This design was run with modified .lib files in place of the original ASAP7 PDK's. Gate delays, capacitances and power were changed (see the excerpt below), so these are not the results of the original ASAP7. The PDK's .lef, .gds and wire RC files are unchanged.

## src/rtl/pipe_stage_reg.sv

```systemverilog
// Valid/ready pipeline register with flush and a saturating stall counter.
// Define PIPE_STAGE_SKID_EN to add a one-entry skid buffer with a registered in_ready.
module pipe_stage_reg #(
  parameter int unsigned      WIDTH       = 91,
  parameter logic [WIDTH-1:0] FLUSH_VALUE = '0,
  parameter int unsigned      CNT_W       = 16
) (
  input  logic             clk,
  input  logic             reset,
  input  logic             in_valid,
  output logic             in_ready,
  input  logic [WIDTH-1:0] in_data,
  output logic             out_valid,
  input  logic             out_ready,
  output logic [WIDTH-1:0] out_data,
  input  logic             flush,
  input  logic             stall_clr,
  output logic [CNT_W-1:0] stall_cnt
);

  // Stall counter ignores flush except that a flushing cycle never counts.
  always_ff @(posedge clk) begin
    if (reset) begin
      stall_cnt <= '0;
    end else if (stall_clr) begin
      stall_cnt <= '0;
    end else if (out_valid && !out_ready && !flush && stall_cnt != '1) begin
      stall_cnt <= stall_cnt + CNT_W'(1);
    end
  end

`ifdef PIPE_STAGE_SKID_EN

  typedef enum logic [1:0] {
    EMPTY,
    MAIN,
    FULL
  } state_t;

  state_t           state;
  logic [WIDTH-1:0] skid_data;

  // in_ready is a register tracking "skid empty", so it never depends on out_ready.
  always_ff @(posedge clk) begin
    if (reset || flush) begin
      state     <= EMPTY;
      out_valid <= 1'b0;
      in_ready  <= 1'b1;
      out_data  <= FLUSH_VALUE;
    end else begin
      case (state)
        EMPTY: begin
          if (in_valid) begin
            out_data  <= in_data;
            out_valid <= 1'b1;
            state     <= MAIN;
          end
        end
        MAIN: begin
          if (out_ready) begin
            if (in_valid) begin
              out_data <= in_data;
            end else begin
              out_valid <= 1'b0;
              state     <= EMPTY;
            end
          end else if (in_valid) begin
            skid_data <= in_data;
            in_ready  <= 1'b0;
            state     <= FULL;
          end
        end
        FULL: begin
          if (out_ready) begin
            out_data <= skid_data;
            in_ready <= 1'b1;
            state    <= MAIN;
          end
        end
        default: begin
          state     <= EMPTY;
          out_valid <= 1'b0;
          in_ready  <= 1'b1;
        end
      endcase
    end
  end

`else

  assign in_ready = out_ready || !out_valid;

  always_ff @(posedge clk) begin
    if (reset || flush) begin
      out_valid <= 1'b0;
      out_data  <= FLUSH_VALUE;
    end else if (in_valid && in_ready) begin
      out_data  <= in_data;
      out_valid <= 1'b1;
    end else if (out_ready) begin
      out_valid <= 1'b0;
    end
  end

`endif

endmodule

```

## config.mk

```make
export PLATFORM = asap7
export DESIGN_NAME = pipe_stage_reg
export DESIGN_NICKNAME = d
export VERILOG_FILES = /design/src/rtl/pipe_stage_reg.sv
export SDC_FILE = /design/constraint.sdc
export NUM_CORES = 1
export LEC_CHECK = 0
export BC_NLDM_LIB_FILES = /design/modified/asap7sc7p5t_AO_RVT_FF_nldm_211120.lib /design/modified/asap7sc7p5t_INVBUF_RVT_FF_nldm_220122.lib /design/modified/asap7sc7p5t_OA_RVT_FF_nldm_211120.lib /design/modified/asap7sc7p5t_SIMPLE_RVT_FF_nldm_211120.lib /design/modified/asap7sc7p5t_SEQ_RVT_FF_nldm_220123.lib
export CAP_MARGIN = 20
export CORE_AREA = 0.5 0.5 17.5 17.7
export CORNER = BC
export DETAILED_ROUTE_END_ITERATION = 12
export DIE_AREA = 0 0 18 18.2
export DONT_BUFFER_PORTS = 1
export GPL_TIMING_DRIVEN = 0
export PLACE_DENSITY = 0.41
export SYNTH_ARGS = -nofsm -noshare
export SYNTH_HDL_FRONTEND = slang
export SYNTH_SLANG_ARGS = --single-unit
```

## constraint.sdc

```tcl
# times in ps, capacitances in fF
create_clock -name clk -period 210 [get_ports clk]
set_input_delay 10.5 -clock clk [delete_from_list [all_inputs] [get_ports clk]]
set_output_delay 10.5 -clock clk [all_outputs]
set_load 0.5 [all_outputs]
```

## asap7_excerpts/config.mk

```make
# From asap7/config.mk (excerpt)
# A value set with ?= is a default, which the design's own settings replace.
export DONT_USE_CELLS          = *x1p*_ASAP7* *xp*_ASAP7*
export DONT_USE_CELLS          += SDF* ICG*
export IO_PLACER_H             ?= M4
export IO_PLACER_V             ?= M5
export MIN_ROUTING_LAYER       ?= M2
export MIN_CLK_ROUTING_LAYER   ?= M4
export MAX_ROUTING_LAYER       ?= M7
```

## asap7_excerpts/tech.lef

```lef
# From asap7/lef/asap7_tech_1x_201209.lef (excerpt)
LAYER M2
  TYPE ROUTING ;
  DIRECTION HORIZONTAL ;
  WIDTH 0.018 ;
  PITCH 0.045 0.036 ;
END M2
LAYER M3
  TYPE ROUTING ;
  DIRECTION VERTICAL ;
  PITCH 0.036 ;
  WIDTH 0.018 ;
END M3
LAYER M4
  TYPE ROUTING ;
  DIRECTION HORIZONTAL ;
  PITCH 0.048 ;
  WIDTH 0.024 ;
END M4
LAYER M5
  TYPE ROUTING ;
  DIRECTION VERTICAL ;
  PITCH 0.048 ;
  WIDTH 0.024 ;
END M5
LAYER M6
  TYPE ROUTING ;
  DIRECTION HORIZONTAL ;
  PITCH 0.064 ;
  WIDTH 0.032 ;
END M6
LAYER M7
  TYPE ROUTING ;
  DIRECTION VERTICAL ;
  PITCH 0.064 ;
  WIDTH 0.032 ;
  TYPE ROUTING ;
  DIRECTION VERTICAL ;
END M7
# From asap7/lef/asap7sc7p5t_28_R_1x_220121a.lef (excerpt)
SITE asap7sc7p5t
  CLASS CORE ;
  SIZE 0.054 BY 0.270 ;
END asap7sc7p5t
```

## asap7_excerpts/setRC.tcl

```tcl
# From asap7/setRC.tcl (excerpt)
# kohm/um and fF/um, for estimates until the routed wires are extracted.
set_layer_rc -layer M2 -resistance 4.62311E-02 -capacitance 1.84542E-01
set_layer_rc -layer M3 -resistance 3.63251E-02 -capacitance 1.53955E-01
set_layer_rc -layer M4 -resistance 2.03083E-02 -capacitance 1.89434E-01
set_layer_rc -layer M5 -resistance 1.93005E-02 -capacitance 1.71593E-01
set_layer_rc -layer M6 -resistance 1.18619E-02 -capacitance 1.76146E-01
set_layer_rc -layer M7 -resistance 1.25311E-02 -capacitance 1.47030E-01
set_wire_rc -signal -resistance 3.23151E-02 -capacitance 1.73323E-01
set_wire_rc -clock -resistance 5.13971E-02 -capacitance 1.44549E-01
```

## asap7_excerpts/modified/cells.lib

```liberty
/* Modified .lib (not the original ASAP7 values) */
/* Excerpt of the modified library that the flow read. It holds, for a selection of cell families,
   the type with the most instances after synthesis of run 1. It also covers part of the worst setup
   path after synthesis of run 1. Some of that path's arcs have their delay table, with only the
   index points near the path's slews and loads. Further tables are examples, with their first few
   index points only. All files have the units and conditions of the first. Other cells, attributes
   and tables are omitted. */
/* /design/modified/asap7sc7p5t_AO_RVT_FF_nldm_211120.lib (modified) */
library (asap7sc7p5t_AO_RVT_FF_nldm_211120) {
  delay_model : table_lookup;
  capacitive_load_unit (1,ff);
  leakage_power_unit : "1pW";
  time_unit : "1ps";
  voltage_unit : "1V";
  input_threshold_pct_fall : 50;
  input_threshold_pct_rise : 50;
  nom_voltage : 0.77;
  output_threshold_pct_fall : 50;
  output_threshold_pct_rise : 50;
  slew_lower_threshold_pct_fall : 10;
  slew_lower_threshold_pct_rise : 10;
  slew_upper_threshold_pct_fall : 90;
  slew_upper_threshold_pct_rise : 90;
  lu_table_template (delay_template_7x7_x1) {
    variable_1 : input_net_transition;
    variable_2 : total_output_net_capacitance;
  }
  cell (AO21x1_ASAP7_75t_R) {
    area : 0.08748;
    leakage_power () {
      value : 59.0509;
    }
    pin (Y) {
      direction : output;
      function : "(A1 * A2) + (B)";
      max_capacitance : 46.08;
      timing () {
        related_pin : "A1";
        timing_sense : positive_unate;
        timing_type : combinational;
        cell_rise (delay_template_7x7_x1) {
          index_1 ("5, 10");
          index_2 ("0.72, 1.44, 2.88");
          values ( \
            "9.35218, 11.0775, 14.1677", \
            "10.0181, 11.7462, 14.8323" \
          );
        }
      }
    }
    pin (A1) {
      direction : input;
      capacitance : 0.558007;
      rise_capacitance : 0.558007;
      fall_capacitance : 0.550437;
    }
    pin (A2) {
      direction : input;
      capacitance : 0.570756;
      rise_capacitance : 0.570756;
      fall_capacitance : 0.570601;
    }
    pin (B) {
      direction : input;
      capacitance : 0.571017;
      rise_capacitance : 0.564136;
      fall_capacitance : 0.571017;
    }
  }
}
/* /design/modified/asap7sc7p5t_INVBUF_RVT_FF_nldm_220122.lib (modified) */
library (asap7sc7p5t_INVBUF_RVT_FF_nldm_211120) {
  lu_table_template (delay_template_7x7_x1) {
    variable_1 : input_net_transition;
    variable_2 : total_output_net_capacitance;
  }
  power_lut_template (power_template_7x7_x1) {
    variable_1 : input_transition_time;
    variable_2 : total_output_net_capacitance;
  }
  cell (BUFx2_ASAP7_75t_R) {
    area : 0.0729;
    leakage_power () {
      value : 38.2706;
    }
    pin (Y) {
      direction : output;
      function : "A";
      max_capacitance : 92.16;
      timing () {
        related_pin : "A";
        timing_sense : positive_unate;
        timing_type : combinational;
        cell_rise (delay_template_7x7_x1) {
          index_1 ("5, 10");
          index_2 ("1.44, 2.88, 5.76");
          values ( \
            "10.7797, 12.7225, 16.1674", \
            "12.075, 14.0128, 17.4598" \
          );
        }
      }
      internal_power () {
        related_pin : "A";
        rise_power (power_template_7x7_x1) {
          index_1 ("5, 10");
          index_2 ("1.44, 2.88, 5.76");
          values ( \
            "0.177993, 0.186115, 0.194737", \
            "0.172665, 0.179738, 0.187945" \
          );
        }
      }
    }
    pin (A) {
      direction : input;
      capacitance : 0.582812;
      rise_capacitance : 0.582812;
      fall_capacitance : 0.582473;
    }
  }
  cell (INVx1_ASAP7_75t_R) {
    area : 0.04374;
    leakage_power () {
      value : 24.4622;
    }
    pin (Y) {
      direction : output;
      function : "!A";
      max_capacitance : 46.08;
      timing () {
        related_pin : "A";
        timing_sense : negative_unate;
        timing_type : combinational;
        cell_rise (delay_template_7x7_x1) {
          index_1 ("5, 10, 20");
          index_2 ("0.72, 1.44, 2.88");
          values ( \
            "4.99362, 6.89237, 10.6104", \
            "6.41468, 8.50924, 12.2106", \
            "8.42575, 11.208, 15.5921" \
          );
        }
      }
    }
    pin (A) {
      direction : input;
      capacitance : 0.690553;
      rise_capacitance : 0.690515;
      fall_capacitance : 0.690553;
    }
  }
}
/* /design/modified/asap7sc7p5t_OA_RVT_FF_nldm_211120.lib (modified) */
library (asap7sc7p5t_OA_RVT_FF_nldm_211120) {
  lu_table_template (delay_template_7x7_x1) {
    variable_1 : input_net_transition;
    variable_2 : total_output_net_capacitance;
  }
  power_lut_template (power_template_7x7_x1) {
    variable_1 : input_transition_time;
    variable_2 : total_output_net_capacitance;
  }
  cell (OA211x2_ASAP7_75t_R) {
    area : 0.11664;
    leakage_power () {
      value : 52.7376;
    }
    pin (Y) {
      direction : output;
      function : "(A1 * B * C) + (A2 * B * C)";
      max_capacitance : 92.16;
      timing () {
        related_pin : "A1";
        timing_sense : positive_unate;
        timing_type : combinational;
        cell_rise (delay_template_7x7_x1) {
          index_1 ("5, 10");
          index_2 ("1.44, 2.88, 5.76");
          values ( \
            "14.7128, 16.9051, 20.5258", \
            "15.7918, 17.9113, 21.5494" \
          );
        }
      }
      internal_power () {
        related_pin : "C";
        when : "(!A1 * A2 * B)";
        rise_power (power_template_7x7_x1) {
          index_1 ("5, 10");
          index_2 ("1.44, 2.88");
          values ( \
            "0.198334, 0.203519", \
            "0.196495, 0.201504" \
          );
        }
      }
    }
    pin (A1) {
      direction : input;
      capacitance : 0.422109;
      rise_capacitance : 0.418578;
      fall_capacitance : 0.422109;
    }
    pin (A2) {
      direction : input;
      capacitance : 0.444927;
      rise_capacitance : 0.444652;
      fall_capacitance : 0.444927;
    }
    pin (B) {
      direction : input;
      capacitance : 0.340873;
      rise_capacitance : 0.340873;
      fall_capacitance : 0.335627;
    }
    pin (C) {
      direction : input;
      capacitance : 0.348864;
      rise_capacitance : 0.348864;
      fall_capacitance : 0.342531;
    }
  }
}
/* /design/modified/asap7sc7p5t_SIMPLE_RVT_FF_nldm_211120.lib (modified) */
library (asap7sc7p5t_SIMPLE_RVT_FF_nldm_250407) {
  lu_table_template (delay_template_7x7) {
    variable_1 : input_net_transition;
    variable_2 : total_output_net_capacitance;
  }
  cell (AND2x4_ASAP7_75t_R) {
    area : 0.1458;
    pin (Y) {
      direction : output;
      function : "(A * B)";
      max_capacitance : 184.32;
      timing () {
        related_pin : "B";
        timing_sense : positive_unate;
        timing_type : combinational;
        cell_rise (delay_template_7x7) {
          index_1 ("10, 20");
          index_2 ("2.88, 5.76");
          values ( \
            "12.0949, 14.0388", \
            "14.1059, 16.0612" \
          );
        }
      }
    }
    pin (A) {
      direction : input;
      capacitance : 0.959047;
      rise_capacitance : 0.959047;
      fall_capacitance : 0.939828;
    }
    pin (B) {
      direction : input;
      capacitance : 0.924205;
      rise_capacitance : 0.922564;
      fall_capacitance : 0.924205;
    }
  }
  cell (AND3x1_ASAP7_75t_R) {
    area : 0.08748;
    cell_leakage_power : 37.3997;
    leakage_power () {
      value : 37.3997;
    }
    pin (Y) {
      direction : output;
      function : "(A * B * C)";
      max_capacitance : 46.08;
    }
    pin (A) {
      direction : input;
      capacitance : 0.555324;
      rise_capacitance : 0.554559;
      fall_capacitance : 0.555324;
    }
    pin (B) {
      direction : input;
      capacitance : 0.52058;
      rise_capacitance : 0.52058;
      fall_capacitance : 0.511085;
    }
    pin (C) {
      direction : input;
      capacitance : 0.548604;
      rise_capacitance : 0.548604;
      fall_capacitance : 0.538456;
    }
  }
  cell (NAND2x1_ASAP7_75t_R) {
    area : 0.08748;
    cell_leakage_power : 60.6089;
    leakage_power () {
      value : 60.6089;
    }
    pin (Y) {
      direction : output;
      function : "(!A) + (!B)";
      max_capacitance : 46.08;
      timing () {
        related_pin : "A";
        timing_sense : negative_unate;
        timing_type : combinational;
        cell_rise (delay_template_7x7) {
          index_1 ("5, 10, 20");
          index_2 ("0.72, 1.44, 2.88");
          values ( \
            "5.11826, 6.43975, 9.00854", \
            "6.20003, 7.52941, 10.1157", \
            "8.11424, 9.69599, 12.3842" \
          );
        }
      }
    }
    pin (A) {
      direction : input;
      capacitance : 0.809235;
      rise_capacitance : 0.809235;
      fall_capacitance : 0.783983;
    }
    pin (B) {
      direction : input;
      capacitance : 0.810412;
      rise_capacitance : 0.809205;
      fall_capacitance : 0.810412;
    }
  }
  cell (NOR2x1_ASAP7_75t_R) {
    area : 0.08748;
    cell_leakage_power : 24.3126;
    leakage_power () {
      value : 24.3126;
    }
    pin (Y) {
      direction : output;
      function : "(!A * !B)";
      max_capacitance : 46.08;
      timing () {
        related_pin : "A";
        timing_sense : negative_unate;
        timing_type : combinational;
        cell_rise (delay_template_7x7) {
          index_1 ("5, 10, 20");
          index_2 ("0.72, 1.44, 2.88");
          values ( \
            "6.6585, 8.51233, 12.1382", \
            "7.85451, 9.76751, 13.4115", \
            "9.39535, 11.6762, 15.7253" \
          );
        }
      }
    }
    pin (A) {
      direction : input;
      capacitance : 1.15481;
      rise_capacitance : 1.11592;
      fall_capacitance : 1.15481;
    }
    pin (B) {
      direction : input;
      capacitance : 1.17044;
      rise_capacitance : 1.17044;
      fall_capacitance : 1.16836;
    }
  }
  cell (OR2x2_ASAP7_75t_R) {
    area : 0.08748;
    pin (Y) {
      direction : output;
      function : "(A) + (B)";
      max_capacitance : 92.16;
      timing () {
        related_pin : "A";
        timing_sense : positive_unate;
        timing_type : combinational;
        cell_fall (delay_template_7x7) {
          index_1 ("20, 40, 80");
          index_2 ("1.44, 2.88, 5.76");
          values ( \
            "22.8467, 25.6467, 30.3164", \
            "26.7682, 29.6614, 34.4586", \
            "32.4197, 35.4685, 40.4314" \
          );
        }
      }
    }
    pin (A) {
      direction : input;
      capacitance : 0.556895;
      rise_capacitance : 0.544666;
      fall_capacitance : 0.556895;
    }
    pin (B) {
      direction : input;
      capacitance : 0.554881;
      rise_capacitance : 0.554881;
      fall_capacitance : 0.554327;
    }
  }
  cell (OR3x1_ASAP7_75t_R) {
    area : 0.08748;
    cell_leakage_power : 50.9647;
    leakage_power () {
      value : 50.9647;
    }
    pin (Y) {
      direction : output;
      function : "(A) + (B) + (C)";
      max_capacitance : 46.08;
    }
    pin (A) {
      direction : input;
      capacitance : 0.634084;
      rise_capacitance : 0.634084;
      fall_capacitance : 0.632893;
    }
    pin (B) {
      direction : input;
      capacitance : 0.594791;
      rise_capacitance : 0.583416;
      fall_capacitance : 0.594791;
    }
    pin (C) {
      direction : input;
      capacitance : 0.62688;
      rise_capacitance : 0.614168;
      fall_capacitance : 0.62688;
    }
  }
  cell (OR4x2_ASAP7_75t_R) {
    area : 0.11664;
    pin (Y) {
      direction : output;
      function : "(A) + (B) + (C) + (D)";
      max_capacitance : 92.16;
      timing () {
        related_pin : "C";
        timing_sense : positive_unate;
        timing_type : combinational;
        cell_fall (delay_template_7x7) {
          index_1 ("20, 40, 80");
          index_2 ("2.88, 5.76");
          values ( \
            "42.2332, 48.2125", \
            "46.0905, 52.0795", \
            "52.3157, 58.5126" \
          );
        }
      }
    }
    pin (A) {
      direction : input;
      capacitance : 0.637244;
      rise_capacitance : 0.637244;
      fall_capacitance : 0.636131;
    }
    pin (B) {
      direction : input;
      capacitance : 0.595551;
      rise_capacitance : 0.584205;
      fall_capacitance : 0.595551;
    }
    pin (C) {
      direction : input;
      capacitance : 0.593333;
      rise_capacitance : 0.581502;
      fall_capacitance : 0.593333;
    }
    pin (D) {
      direction : input;
      capacitance : 0.610824;
      rise_capacitance : 0.597533;
      fall_capacitance : 0.610824;
    }
  }
  cell (OR5x1_ASAP7_75t_R) {
    area : 0.11664;
    pin (Y) {
      direction : output;
      function : "(A) + (B) + (C) + (D) + (E)";
      max_capacitance : 46.08;
      timing () {
        related_pin : "C";
        timing_sense : positive_unate;
        timing_type : combinational;
        cell_fall (delay_template_7x7) {
          index_1 ("5, 10, 20");
          index_2 ("1.44, 2.88");
          values ( \
            "37.5223, 43.399", \
            "38.5978, 44.4707", \
            "40.6405, 46.5107" \
          );
        }
      }
    }
    pin (A) {
      direction : input;
      capacitance : 0.55032;
      rise_capacitance : 0.55032;
      fall_capacitance : 0.548473;
    }
    pin (B) {
      direction : input;
      capacitance : 0.506804;
      rise_capacitance : 0.495751;
      fall_capacitance : 0.506804;
    }
    pin (C) {
      direction : input;
      capacitance : 0.50486;
      rise_capacitance : 0.493271;
      fall_capacitance : 0.50486;
    }
    pin (D) {
      direction : input;
      capacitance : 0.505254;
      rise_capacitance : 0.492765;
      fall_capacitance : 0.505254;
    }
    pin (E) {
      direction : input;
      capacitance : 0.5448;
      rise_capacitance : 0.531515;
      fall_capacitance : 0.5448;
    }
  }
  cell (XNOR2x1_ASAP7_75t_R) {
    area : 0.17496;
    cell_leakage_power : 129.77;
    leakage_power () {
      value : 129.77;
    }
    pin (Y) {
      direction : output;
      function : "(A * B) + (!A * !B)";
      max_capacitance : 46.08;
      timing () {
        related_pin : "B";
        timing_sense : non_unate;
        timing_type : combinational;
        cell_rise (delay_template_7x7) {
          index_1 ("20, 40, 80");
          index_2 ("0.72, 1.44");
          values ( \
            "12.8937, 15.6627", \
            "16.1709, 19.4878", \
            "20.9896, 25.1112" \
          );
        }
      }
    }
    pin (A) {
      direction : input;
      capacitance : 1.32816;
      rise_capacitance : 1.2929;
      fall_capacitance : 1.32816;
    }
    pin (B) {
      direction : input;
      capacitance : 1.3424;
      rise_capacitance : 1.33111;
      fall_capacitance : 1.3424;
    }
  }
}
/* /design/modified/asap7sc7p5t_SEQ_RVT_FF_nldm_220123.lib (modified) */
library (asap7sc7p5t_SEQ_RVT_FF_nldm_220123) {
  lu_table_template (delay_template_7x7) {
    variable_1 : input_net_transition;
    variable_2 : total_output_net_capacitance;
  }
  power_lut_template (passive_power_template_7x1) {
    variable_1 : input_transition_time;
  }
  cell (DFFHQNx1_ASAP7_75t_R) {
    area : 0.2916;
    leakage_power () {
      value : 94.9397;
    }
    pin (QN) {
      direction : output;
      function : "IQN";
      max_capacitance : 46.08;
      timing () {
        related_pin : "CLK";
        timing_sense : non_unate;
        timing_type : rising_edge;
        cell_fall (delay_template_7x7) {
          index_1 ("5, 10");
          index_2 ("2.88, 5.76, 11.52");
          values ( \
            "51.1256, 62.0234, 80.1998", \
            "53.0069, 63.9034, 82.0618" \
          );
        }
      }
    }
    pin (CLK) {
      direction : input;
      capacitance : 0.459369;
      rise_capacitance : 0.455355;
      fall_capacitance : 0.459369;
      internal_power () {
        when : "(!D * !QN)";
        fall_power (passive_power_template_7x1) {
          index_1 ("5, 10");
          values ( \
            "0.620447, 0.615439" \
          );
        }
      }
    }
    pin (D) {
      direction : input;
      capacitance : 0.546788;
      rise_capacitance : 0.546788;
      fall_capacitance : 0.544945;
    }
    ff (IQN,IQNN) {
      clocked_on : "CLK";
      next_state : "!D";
    }
  }
}
```

The following results are with the modified .lib, not the original.
Yosys cells after proc, flatten, opt, wreduce, memory -nomap -nowiden
Cells that the tools add are included.

Register bits: 108. Input bits: 97. Output and inout port bits: 109. Logic and storage cells: 18.

$add $sub $neg: 1. Equal/unequal tests: 1. Muxes and demuxes: 2. Reduce and logical (&&, ||, !) cells: 11.

Operator list (number): $add 16x1->16 const B (1); $ne 16x16->1 const B (1); $logic_and 1x1->1 (4); $logic_not 1->1 (3); $logic_or 1x1->1 (2); $mux 1 (2); $reduce_bool 2->1 (1); $reduce_or 2->1 (1).

Logic depth before layout (Yosys ltp)
Gate-level depths: netlist of run 1.

Depth after elaboration: 4. Gate-level depth with buffers: 7. Depth with buffers taken out: 5.

Least setup slack after synthesis of run 1
OpenSTA, ideal clock, no wires.

Kind: reg-to-reg. Start point: reg stall_cnt[2]. End point: reg stall_cnt[10]. Library setup time: 18.2 ps. Arrival time: 197.1 ps. Required time: 191.8 ps. Path slack: -5.2 ps. Stages on the path, launching flop included: 6. Path buffers: 0. Period minus slack after synthesis: 215.2 ps. Cell sequence: DFFHQNx1 > OR4x2 > OR2x2 > OR5x1 > XNOR2x1 > AND2x4.

Word-level cells in the longest chain between the ends: 2. Elaborated cells on any way between the ends: 3. Classes of those cells: add/sub: 1; eq/ne: 1; reduce/logical: 1.

Ends and longest elaborated chain: start: declaration (RTL line 18) `output logic [CNT_W-1:0] stall_cnt`; start signal: assignment (RTL line 28) `stall_cnt <= stall_cnt + CNT_W'(1);`; parallel branches: the longest is 2 deep, another holds $add 16x1->16.

Parallel ways; which one is timed is not known. A chain may end at the register's enable or synchronous reset.

Final worst setup path of run 1
Start point: reg stall_cnt[4]. End point: reg stall_cnt[10].

Same word-level chain as after synthesis.

Use of the excerpt's cells after synthesis of run 1
Cells by type: BUFx2 (number 133, area 9.696 um2); INVx1 (number 109, area 4.768 um2); DFFHQNx1 (number 108, area 31.493 um2); AO21x1 (number 96, area 8.398 um2); OA211x2 (number 93, area 10.848 um2); AND3x1 (number 8, area 0.700 um2); NOR2x1 (number 6, area 0.525 um2); NAND2x1 (number 5, area 0.437 um2); OR3x1 (number 5, area 0.437 um2); OR2x2 (number 4, area 0.350 um2); XNOR2x1 (number 3, area 0.525 um2); OR5x1 (number 2, area 0.233 um2); AND2x4 (number 1, area 0.146 um2); OR4x2 (number 1, area 0.117 um2); other types (7) (number 19, area 2.056 um2); all cells (number 593, area 70.728 um2).

Cell delays on the worst setup path before layout of run 1
OpenSTA, ideal clock, no wires.

Kind: reg-to-reg. Launch clock arrival: 0.0 ps.

Arc by arc: DFFHQNx1 (timing arc CLK -> QN, transitions rise -> fall, input transition 0.0 ps, fanout 5, load 3.58 fF, cell delay 51.9 ps); OR4x2 (timing arc C -> Y, transitions fall -> fall, input transition 34.5 ps, fanout 6, load 4.19 fF, cell delay 47.7 ps); OR2x2 (timing arc A -> Y, transitions fall -> fall, input transition 22.2 ps, fanout 5, load 3.04 fF, cell delay 26.3 ps); OR5x1 (timing arc C -> Y, transitions fall -> fall, input transition 13.8 ps, fanout 3, load 2.70 fF, cell delay 44.5 ps); XNOR2x1 (timing arc B -> Y, transitions fall -> rise, input transition 24.9 ps, fanout 1, load 0.92 fF, cell delay 14.5 ps); AND2x4 (timing arc B -> Y, transitions rise -> rise, input transition 17.7 ps, fanout 1, load 0.55 fF, cell delay 12.1 ps).

Arrival time: 197.1 ps. Required time: 191.8 ps. Path slack: -5.2 ps.

The following results are with the modified .lib, not the original.
==> flow_summary_export.csv, run 1 <==
group,metric,value,unit
die,core_area,288,sq um
run,cap_violations,0,
placement,dp_slack,-12.5,ps
finish,syn_to_final_growth,38.3,%
placement,gp_congestion,0.536,
finish,antenna_cells,0,
cts,path_clk_slew,19,ps
timing,fmax,4830,MHz
worst_setup_path,crit_path_end_kind,"flop",
synthesis,synthArstFlopShare,0,
synthesis,synth_most_common_cell,"BUFx2",
synthesis,synth_common_cells,"BUFx2, INVx1, DFFHQNx1, AO21x1, OA211x2",
worst_setup_path,timing.rr.end,"stall_cnt[10]$_SDFFE_PP0P_",
timing,fin_skew,2.78,ps
placement,place_hpwl,1300,um
routing,wl_per_cell,1.88,um
hold_path,whs_path_depth,5,
worst_setup_path,critPathMaxStageDelay,63,ps
synthesis,ys_ff_latch,108,
die,start_util,0.245,
timing,report.final.slew_viol_count,0,
timing,finalSetupViolCount,0,
worst_setup_path,startpoint_type,"flop",
finish,drive_above_1_share,0.610,
timing,relSlewSlack,0.855,
synthesis,synth.distinct_cells,21,
hold_path,holdPathEnd,"out_valid$_SDFFE_PP0P_",
timing,fin_hold_ws,3.45,ps
cts,root_buffer,"BUFx4",
routing,vias_per_cell,6.08,
die,die_area,328,sq um
timing,period_needed,207,ps
worst_setup_path,r2r_cells,5,
routing,wl_m4,187,um
synthesis,yosys.area.top_type,"DFFHQNx1",
worst_setup_path,path_max_fanout,5,
worst_setup_path,cp_cell_sequence,"OR4x1, OR2x2, OR5x1, XNOR2x1, AND2x4",
routing,drt-total-wl,1930,um
cts,cts_buffers,9,
global_route,grt_first_pass_wirelength,2740,um
routing,wl_m3,925,um
placement,dp.cells,719,
power_and_ir_drop,ir_drop,4.75,mV
finish,fin_nets,989,
hold_path,hold_path_class,"in -> reg",
timing,finalWorstSetupSlack,2.88,ps
status,status,"finished clean",
placement,dpl-instance-area,74.4,sq um
cts,cts_tree,"built",
cts,h-tree-depth,3,
routing,drt-m2-wl,709,um
synthesis,syn-num-nets,690,
synthesis,avgSynthCellArea,0.119,sq um
placement,port_buffers,0,
global_route,grt_max_degree,18,
die,io_pins,206,
timing,rsz0062_at_grt,"false",
timing,worst-slew-pin-transition,46.3,ps
worst_setup_path,critical_path_arrival,247,ps
power_and_ir_drop,p_leak,33.2,nW
finish,n_fill_cell,1447,
cts,insertion_delay,42,ps
synthesis,yosysTopAreaCellShare,0.445,
global_route,grt_pass1_vias,5508,
global_route,grt_util_all_layers,0.0679,
worst_setup_path,slowest_stage,"DFFHQNx2",
timing,fin_crit_sh,0.986,
synthesis,seq_area_frac_synth,0.445,
worst_setup_path,r2r_slack,3,ps
die,die_h,18.2,um
routing,drtIter0Drc,100,
synthesis,ys.flop_type,"DFFHQNx1",
worst_setup_path,crit_type,"reg -> reg",
finish,instances_no_fill,1023,
power_and_ir_drop,power_density,14800,nW/um^2
finish,final_area,97.8,sq um
routing,vias,6221,
hold_path,holdCritStartpoint,"flush",
finish,multiInputGateArea,24.8,sq um
synthesis,synth.top_cells.by_area,"DFFHQNx1, OA211x2, BUFx2",
global_route,grt_overflow,0,
cts,clkSinkCount,108,
synthesis,netlist_instances,593,
synthesis,ys.warnings.count,1,
die,fp-row-count,63,
die,dieWidth,18,um
timing,final-hold-violation-count,0,
cts,cts_max_path_buffers,2,
synthesis,synth_area,70.7,sq um
worst_setup_path,worstReg2RegStart,"stall_cnt[4]$_SDFFE_PP0P_",
routing,ant_nets,0,
routing,firstDrtPassIters,4,
routing,drc,0,
worst_setup_path,critPathRequiredTime,250,ps
finish,regArea,31.5,sq um
## registers in the layout, indices dropped and copies added, names as in the netlist
| register | flops |
|---|---|
| out_data | 91 |
| out_valid | 1 |
| stall_cnt | 16 |
## cells by family (layout without fill, tap and decap cells)
family,count (synthesis),in the layout,share of synthesized area
buf+inv,242,546,0.204
flops,108,108,0.445
xor+xnor,4,4,0.00969
simple gates,41,41,0.0540
compound gates,198,198,0.287
## cell usage in the layout (no fill, tap or decap)
cell	instances
BUFx2	419
XNOR2x2	1
AND2x4	1
BUFx4	9
DFFHQNx1	105
INVx1	109
AND3x2	1
OR4x2	1
NOR2x1	6
NAND2x1	5
BUFx3	4
OR5x1	2
BUFx24	2
OR4x1	4
OR3x1	5
AO21x1	96
INVx5	1
OR3x2	1
XNOR2x1	3
OAI21x1	7
INVx3	1
OR2x2	4
DFFHQNx2	3
AND2x2	3
OA211x2	93
BUFx12	1
AND3x1	8
OA21x2	2
## metrics by stage
stage	TNS (ps)	total power, mW	utilization
floorplan	0	0.874	-
global placement	-25.6	0.896	0.258
detailed placement	-35.6	0.899	0.258
CTS	0	1.41	0.304
global route	0	1.49	0.339
finish	0	1.44	0.339
## worst max path at each step
stage	startpoint	end	slack (ps)	cells past startpoint
floorplan	stall_cnt[2]$_SDFFE_PP0P_	stall_cnt[10]$_SDFFE_PP0P_	0.3	5
global placement	stall_cnt[2]$_SDFFE_PP0P_	stall_cnt[10]$_SDFFE_PP0P_	-11	5
detailed placement	stall_cnt[2]$_SDFFE_PP0P_	stall_cnt[10]$_SDFFE_PP0P_	-12	5
CTS	stall_cnt[5]$_SDFFE_PP0P_	stall_cnt[10]$_SDFFE_PP0P_	0.03	5
global route	stall_cnt[4]$_SDFFE_PP0P_	stall_cnt[10]$_SDFFE_PP0P_	0.1	5
finish	stall_cnt[4]$_SDFFE_PP0P_	stall_cnt[10]$_SDFFE_PP0P_	3	5
## report_power, final
part / switching [mW] / internal, mW / total [mW]
clock network: 0.259 / 0.224 / 0.483
logic: 0.106 / 0.160 / 0.266
registers: 0.00879 / 0.685 / 0.694
## final cells by class
| type | count | area share |
|---|---|---|
| plain buffers | 133 | 0.0991 |
| flip-flops and latches | 108 | 0.322 |
| clock inverters | 2 | 0.00179 |
| inverters | 109 | 0.0487 |
| clock buffers | 14 | 0.0222 |
| multi-input cells | 243 | 0.253 |
| well taps | 126 | 0.0376 |
| repair buffers | 288 | 0.215 |
## timing repair
item	4_1_cts	5_1_grt
hold buffers	148	136
endpoints found under the setup margin	3	1
gates cloned	0	0
hold endpoints to repair	108	46
setup buffers	2	2
pin swaps	1	0
resized for setup	1	2
## worst max-delay path: cells and delay by family (launching register included)
kind	cells	cell delay [ps]
AND/OR/NAND/NOR	4	118
XOR/XNOR	1	24
flip-flops	1	63
## layer usage
layer | up-vias | part of all wire | track usage
M1 | 2456 | - | -
M2 | 3221 | 0.37 | 0.137
M3 | 403 | 0.48 | 0.135
M4 | 141 | 0.097 | 0.0320
M5 | 0 | 0.054 | 0.0291
M6 | 0 | 0 | 0
M7 | - | 0 | 0
(Power assumes the default switching activity.)
==> run 2: changes to the inputs <==
CTS_BUF_LIST = BUFx2_ASAP7_75t_R BUFx4_ASAP7_75t_R BUFx8_ASAP7_75t_R   (was default)
PLACE_DENSITY = 0.39   (was 0.41)
clock period = 254 ps   (was 210 ps; I/O delays follow)
The following results are with the modified .lib, not the original.
==> run 2 against run 1 <==
Against the previous run: maximum frequency decreased by 5.5%; first-iteration DRC count increased by 9.0%; clock skew increased by 2.6 ps; final area decreased by 1.2%; combinational power decreased by 18%; power decreased by 23%; sequential cell count unchanged; via count decreased by 1.9%; clock power decreased by 34%; count of clock-buffer cells in the layout decreased by 4; register-to-register slack improved by 32 ps; hold slack got worse by 0.93 ps; critical path type unchanged.
==> flow_summary_export.csv, run 2 (synthesized netlist as in run 1, its figures left out) <==
group,metric,value,unit
die,dieWidth,18,um
timing,fin_crit_sh,0.863,
worst_setup_path,crit_type,"reg -> reg",
timing,fin_skew,5.39,ps
die,die_h,18.2,um
routing,wl_m3,900,um
cts,cts_resized,0,
placement,port_buffers,0,
power_and_ir_drop,p_switching,0.315,mW
routing,ant_nets,0,
finish,top_register,"out_data",
cts,root_buffer,"BUFx4",
global_route,grt_pass1_vias,5411,
power_and_ir_drop,intPower,0.798,mW
cts,cts_hold_buf,149,
die,io_pins,206,
worst_setup_path,path_max_fanout,6,
worst_setup_path,r2r_cells,5,
worst_setup_path,startpoint_type,"flop",
cts,cts_setup_buffers,0,
status,status,"finished clean",
run,cap_violations,0,
routing,drtIter0Drc,109,
placement,place_hpwl,1320,um
worst_setup_path,worstReg2RegStart,"stall_cnt[2]$_SDFFE_PP0P_",
routing,wl_m4,185,um
power_and_ir_drop,netSwitchingFraction,0.283,
timing,report.final.slew_viol_count,0,
die,die_area,328,sq um
hold_path,hold_path_class,"in -> reg",
power_and_ir_drop,ir_drop,2.53,mV
placement,gp_congestion,0.524,
routing,vias,6100,
finish,regArea,31.5,sq um
global_route,grt_max_degree,19,
hold_path,whs_path_depth,5,
die,fp-row-count,63,
timing,period_needed,219,ps
power_and_ir_drop,clockPowerShare,0.288,
timing,worst-slew-pin-transition,48.5,ps
finish,reg_top3,"out_data: 91 flops, stall_cnt: 16 flops, out_valid: 1 flops",
worst_setup_path,critPathRequiredTime,290,ps
power_and_ir_drop,p_comb_frac,0.197,
routing,vias_per_cell,5.99,
cts,cts_max_path_buffers,2,
finish,antenna_cells,0,
routing,drc,0,
timing,fmax,4560,MHz
timing,fin_hold_ws,2.52,ps
worst_setup_path,critPathLaunch,"stall_cnt[2]$_SDFFE_PP0P_",
finish,syn_to_final_growth,36.7,%
finish,fin_nets,984,
routing,drt-total-wl,1920,um
finish,multiInputGateArea,24.8,sq um
hold_path,holdCritStartpoint,"stall_clr",
global_route,grt_util_all_layers,0.0678,
power_and_ir_drop,p_leak,32.6,nW
global_route,grt_overflow,0,
routing,firstDrtPassIters,3,
cts,cts_buffers,9,
timing,relSlewSlack,0.849,
cts,clkSinkCount,108,
finish,drive_above_1_share,0.604,
die,core_area,288,sq um
finish,final_common_cell,"BUFx2",
cts,h-tree-depth,3,
finish,n_fill_cell,1447,
timing,finalSetupViolCount,0,
timing,final-hold-violation-count,0,
timing,fin_setup_tns,0,ps
cts,path_clk_slew,21,ps
timing,rsz0062_at_grt,"false",
cts,cts_tree,"built",
finish,final_cell_mix,"BUFx2, INVx1, DFFHQNx1",
global_route,grt_first_pass_wirelength,2750,um
worst_setup_path,critical_path_arrival,256,ps
worst_setup_path,crit_path_end_kind,"flop",
power_and_ir_drop,seq_power_share,0.515,
routing,drt-m2-wl,717,um
die,start_util,0.245,
finish,largest_reg_flops,91,
power_and_ir_drop,power_density,11500,nW/um^2
cts,insertion_delay,45,ps
routing,wl_per_cell,1.89,um
run 2: cell count changes in the layout (fill, tap and decap cells not counted), sizes merged:
cell,change
INV,+4
BUF,-9
run 2: metal layers:
metal / global-route usage / vias up / part of all wire
M1: - / 2444 / -
M2: 0.142 / 3147 / 0.37
M3: 0.132 / 369 / 0.47
M4: 0.0326 / 140 / 0.096
M5: 0.0263 / 0 / 0.061
M6: 0 / 0 / 0
M7: 0 / - / 0
run 2: final cells by class:
type	count	area share
sequential	108	0.326
multi-input combinational	243	0.256
timing repair buffer	283	0.213
buffer	133	0.100
inverter	109	0.0493
tap	126	0.0380
clock buffer	10	0.0113
clock inverter	6	0.00543
run 2: worst paths after layout:
check,end,slack (ps)
setup / recovery,stall_cnt[10]$_SDFFE_PP0P_,35
hold / removal,stall_cnt[2]$_SDFFE_PP0P_,3
hold reg to reg,stall_cnt[7]$_SDFFE_PP0P_,49
setup reg to reg,stall_cnt[10]$_SDFFE_PP0P_,35
run 2: power groups by stage:
stage / sequential (mW) / combinational (mW) / clock, mW
floorplan: 0.594 / 0.129 / 0
global placement: 0.594 / 0.147 / 0
detailed placement: 0.594 / 0.149 / 0
CTS: 0.574 / 0.186 / 0.329
global route: 0.574 / 0.232 / 0.349
finish: 0.573 / 0.219 / 0.321
run 2: critical path: stages, from the launching register on:
cell	delay (ps)
DFFHQNx1	60
OR4x2	49
OR2x2	28
OR5x1	47
XNOR2x1	16
AND2x4	12
run 2: stage by stage:
step | worst slack [ps] | total power, mW | util | cells | instance area [sq um]
after global routing | 26.4 | 1.16 | 0.335 | 1018 | 96.7
after detailed placement | 28.3 | 0.743 | 0.258 | 719 | 74.4
after floorplan | 38.8 | 0.723 | - | 593 | 70.7
final | 34.8 | 1.11 | 0.335 | 1018 | 96.7
after global placement | 29.7 | 0.742 | 0.258 | 719 | 74.4
after CTS | 33.1 | 1.09 | 0.301 | 884 | 86.9
==> run 3: changes to the inputs <==
--- a/config.mk
+++ b/config.mk
@@ -16,4 +16,5 @@
 export GPL_TIMING_DRIVEN = 0
 export PLACE_DENSITY = 0.39
+export SLEW_MARGIN = 10
 export SYNTH_ARGS = -nofsm -noshare
 export SYNTH_HDL_FRONTEND = slang
==> constraint.sdc (replaced) <==
# times in ps, capacitances in fF
create_clock -name clk -period 254 [get_ports clk]
set_input_delay 38.1 -clock clk [delete_from_list [all_inputs] [get_ports clk]]
set_output_delay 38.1 -clock clk [all_outputs]
set_load 0.5 [all_outputs]
The following results are with the modified .lib, not the original.
==> run 3 against run 2 <==
Against the previous run: setup slack got worse by 1.3 ps; core utilization decreased by 7.0 points; register-to-register slack barely moved; final area fell by 21%; non-clock buffer count fell by 275; sequential cell count stayed put; clock skew fell by 0.79 ps; critical path type unchanged.
==> flow_summary_export.csv, run 3 (synthesized netlist as in run 1, its figures left out) <==
group,metric,value,unit
worst_setup_path,cp_cell_sequence,"OR4x2, OR2x2, OR5x1, XNOR2x1, AND2x4",
worst_setup_path,crit_type,"reg -> reg",
die,core_area,288,sq um
finish,antenna_cells,0,
power_and_ir_drop,intPower,0.749,mW
global_route,grt_first_pass_wirelength,2560,um
timing,period_needed,220,ps
power_and_ir_drop,p_leak,26.2,nW
worst_setup_path,critPathMaxStageDelay,60,ps
die,start_util,0.245,
routing,drc,0,
timing,report.final.slew_viol_count,0,
worst_setup_path,r2r_cells,5,
die,io_pins,206,
die,dieWidth,18,um
worst_setup_path,crit_path_end_kind,"flop",
timing,finalSetupViolCount,0,
timing,rsz0062_at_grt,"false",
cts,cts_resized,0,
die,fp-row-count,63,
run,cap_violations,0,
finish,top_register,"out_data",
global_route,grt_util_all_layers,0.0642,
status,status,"finished clean",
worst_setup_path,critical_path_buf_inv_count,0,
finish,final_cell_mix,"BUFx2, INVx1, DFFHQNx1",
timing,relSlewSlack,0.852,
global_route,grt.busiest_layer,"M2",
timing,fmax,4540,MHz
hold_path,whs_path_depth,2,
routing,wl_m3,748,um
routing,wl_m4,195,um
finish,fin_util,0.266,
global_route,m4_usage,0.0346,
timing,fin_skew,4.60,ps
power_and_ir_drop,power,1.04,mW
cts,cts_tree,"built",
finish,instances_no_fill,743,
cts,path_clk_slew,22,ps
finish,final_common_cell,"BUFx2",
power_and_ir_drop,netSwitchingFraction,0.281,
routing,ant_nets,0,
cts,cts_setup_buffers,0,
cts,cts_max_path_buffers,2,
placement,gp_congestion,0.524,
placement,dp.cells,719,
finish,largest_reg_flops,91,
finish,reg_top3,"out_data: 91 flops, stall_cnt: 16 flops, out_valid: 1 flops",
finish,drive_above_1_share,0.428,
power_and_ir_drop,p_switching,0.292,mW
worst_setup_path,startpoint_type,"flop",
timing,fin_crit_sh,0.868,
worst_setup_path,crit_cells,5,
cts,root_buffer,"BUFx4",
routing,wl_per_cell,2.36,um
routing,drtIter0Drc,109,
power_and_ir_drop,power_density,13600,nW/um^2
finish,n_fill_cell,1339,
cts,h-tree-depth,3,
power_and_ir_drop,seq_power_share,0.551,
worst_setup_path,critical_path_arrival,255,ps
cts,insertion_delay,44,ps
finish,syn_to_final_growth,8.31,%
cts,clkSinkCount,108,
worst_setup_path,cp_top_family,"simple AND/OR/NAND/NOR gates",
cts,cts_buffers,9,
power_and_ir_drop,ir_drop,2.26,mV
worst_setup_path,path_max_fanout,6,
global_route,grt_max_degree,19,
routing,vias_per_cell,6.56,
placement,port_buffers,0,
global_route,use_m2,0.134,
routing,firstDrtPassIters,4,
timing,fin_setup_tns,0,ps
timing,final-hold-violation-count,0,
routing,drt-total-wl,1750,um
timing,worst-slew-pin-transition,47.4,ps
routing,drt-m2-wl,657,um
finish,fin_nets,709,
power_and_ir_drop,p_comb_frac,0.143,
global_route,grt_overflow,0,
power_and_ir_drop,clockPowerShare,0.306,
global_route,use_m3,0.118,
worst_setup_path,slowest_stage,"DFFHQNx1",
placement,place_hpwl,1320,um
die,die_area,328,sq um
hold_path,hold_path_class,"in -> reg",
die,die_h,18.2,um
global_route,grt_pass1_vias,4644,
worst_setup_path,critPathRequiredTime,289,ps
routing,vias,4876,
==> run 3: cell count changes in the layout (fill, tap and decap cells not counted), sizes merged <==
cell  previous run  this run
BUF            426       151
==> run 3: through the flow <==
step                      area, sq um  hold slack (ps)  setup slack, ps
final                            76.6            0.379             33.5
after global routing             76.6           0.0133             24.9
after CTS                        76.1            0.899             33.1
after detailed placement         74.4             44.9             28.3
after global placement           74.4             44.8             29.7
after floorplan                  70.7             43.3             38.8
==> run 3: routing by layer <==
metal / vias to the layer above / share of wire
M7: - / 0
M6: 0 / 0
M5: 0 / 0.087
M4: 151 / 0.11
M3: 321 / 0.43
M2: 2510 / 0.37
M1: 1894 / -
==> run 3: power by group through the flow <==
| stage | registers, mW | logic (mW) | clock network, mW |
|---|---|---|---|
| after global routing | 0.574 | 0.160 | 0.347 |
| final | 0.573 | 0.149 | 0.318 |
| after detailed placement | 0.594 | 0.149 | 0 |
| after floorplan | 0.594 | 0.129 | 0 |
| after CTS | 0.574 | 0.150 | 0.329 |
| after global placement | 0.594 | 0.147 | 0 |
==> run 3: repair_timing <==
item	in CTS	in global routing
hold endpoints to repair	1	7
hold buffers	1	7
setup endpoints to repair	0	0
==> run 3: path summary, 6_finish.rpt <==
check,from,end,slack (ps)
hold reg to reg,stall_cnt[7]$_SDFFE_PP0P_,stall_cnt[7]$_SDFFE_PP0P_,49
hold / removal,stall_clr,stall_cnt[1]$_SDFFE_PP0P_,0.4
setup / recovery,stall_cnt[2]$_SDFFE_PP0P_,stall_cnt[10]$_SDFFE_PP0P_,34
setup reg to reg,stall_cnt[2]$_SDFFE_PP0P_,stall_cnt[10]$_SDFFE_PP0P_,34
==> run 3: worst register-to-register path, delay by kind of cell, from the launching register on <==
| family | cells | stage delay [ps] |
|---|---|---|
| and+or+nand+nor | 4 | 138 |
| DFF | 1 | 60 |
| xor gates and xnor gates | 1 | 16 |
==> run 3: area by class of cell <==
type | count | area [sq um] | share of cell area
tap | 126 | 3.67 | 0.0480
clock buffer | 10 | 1.09 | 0.0143
multi-input combinational | 243 | 24.8 | 0.323
clock inverter | 6 | 0.525 | 0.00685
sequential | 108 | 31.5 | 0.411
timing repair buffer | 8 | 0.583 | 0.00761
inverter | 109 | 4.77 | 0.0622
buffer | 133 | 9.70 | 0.127
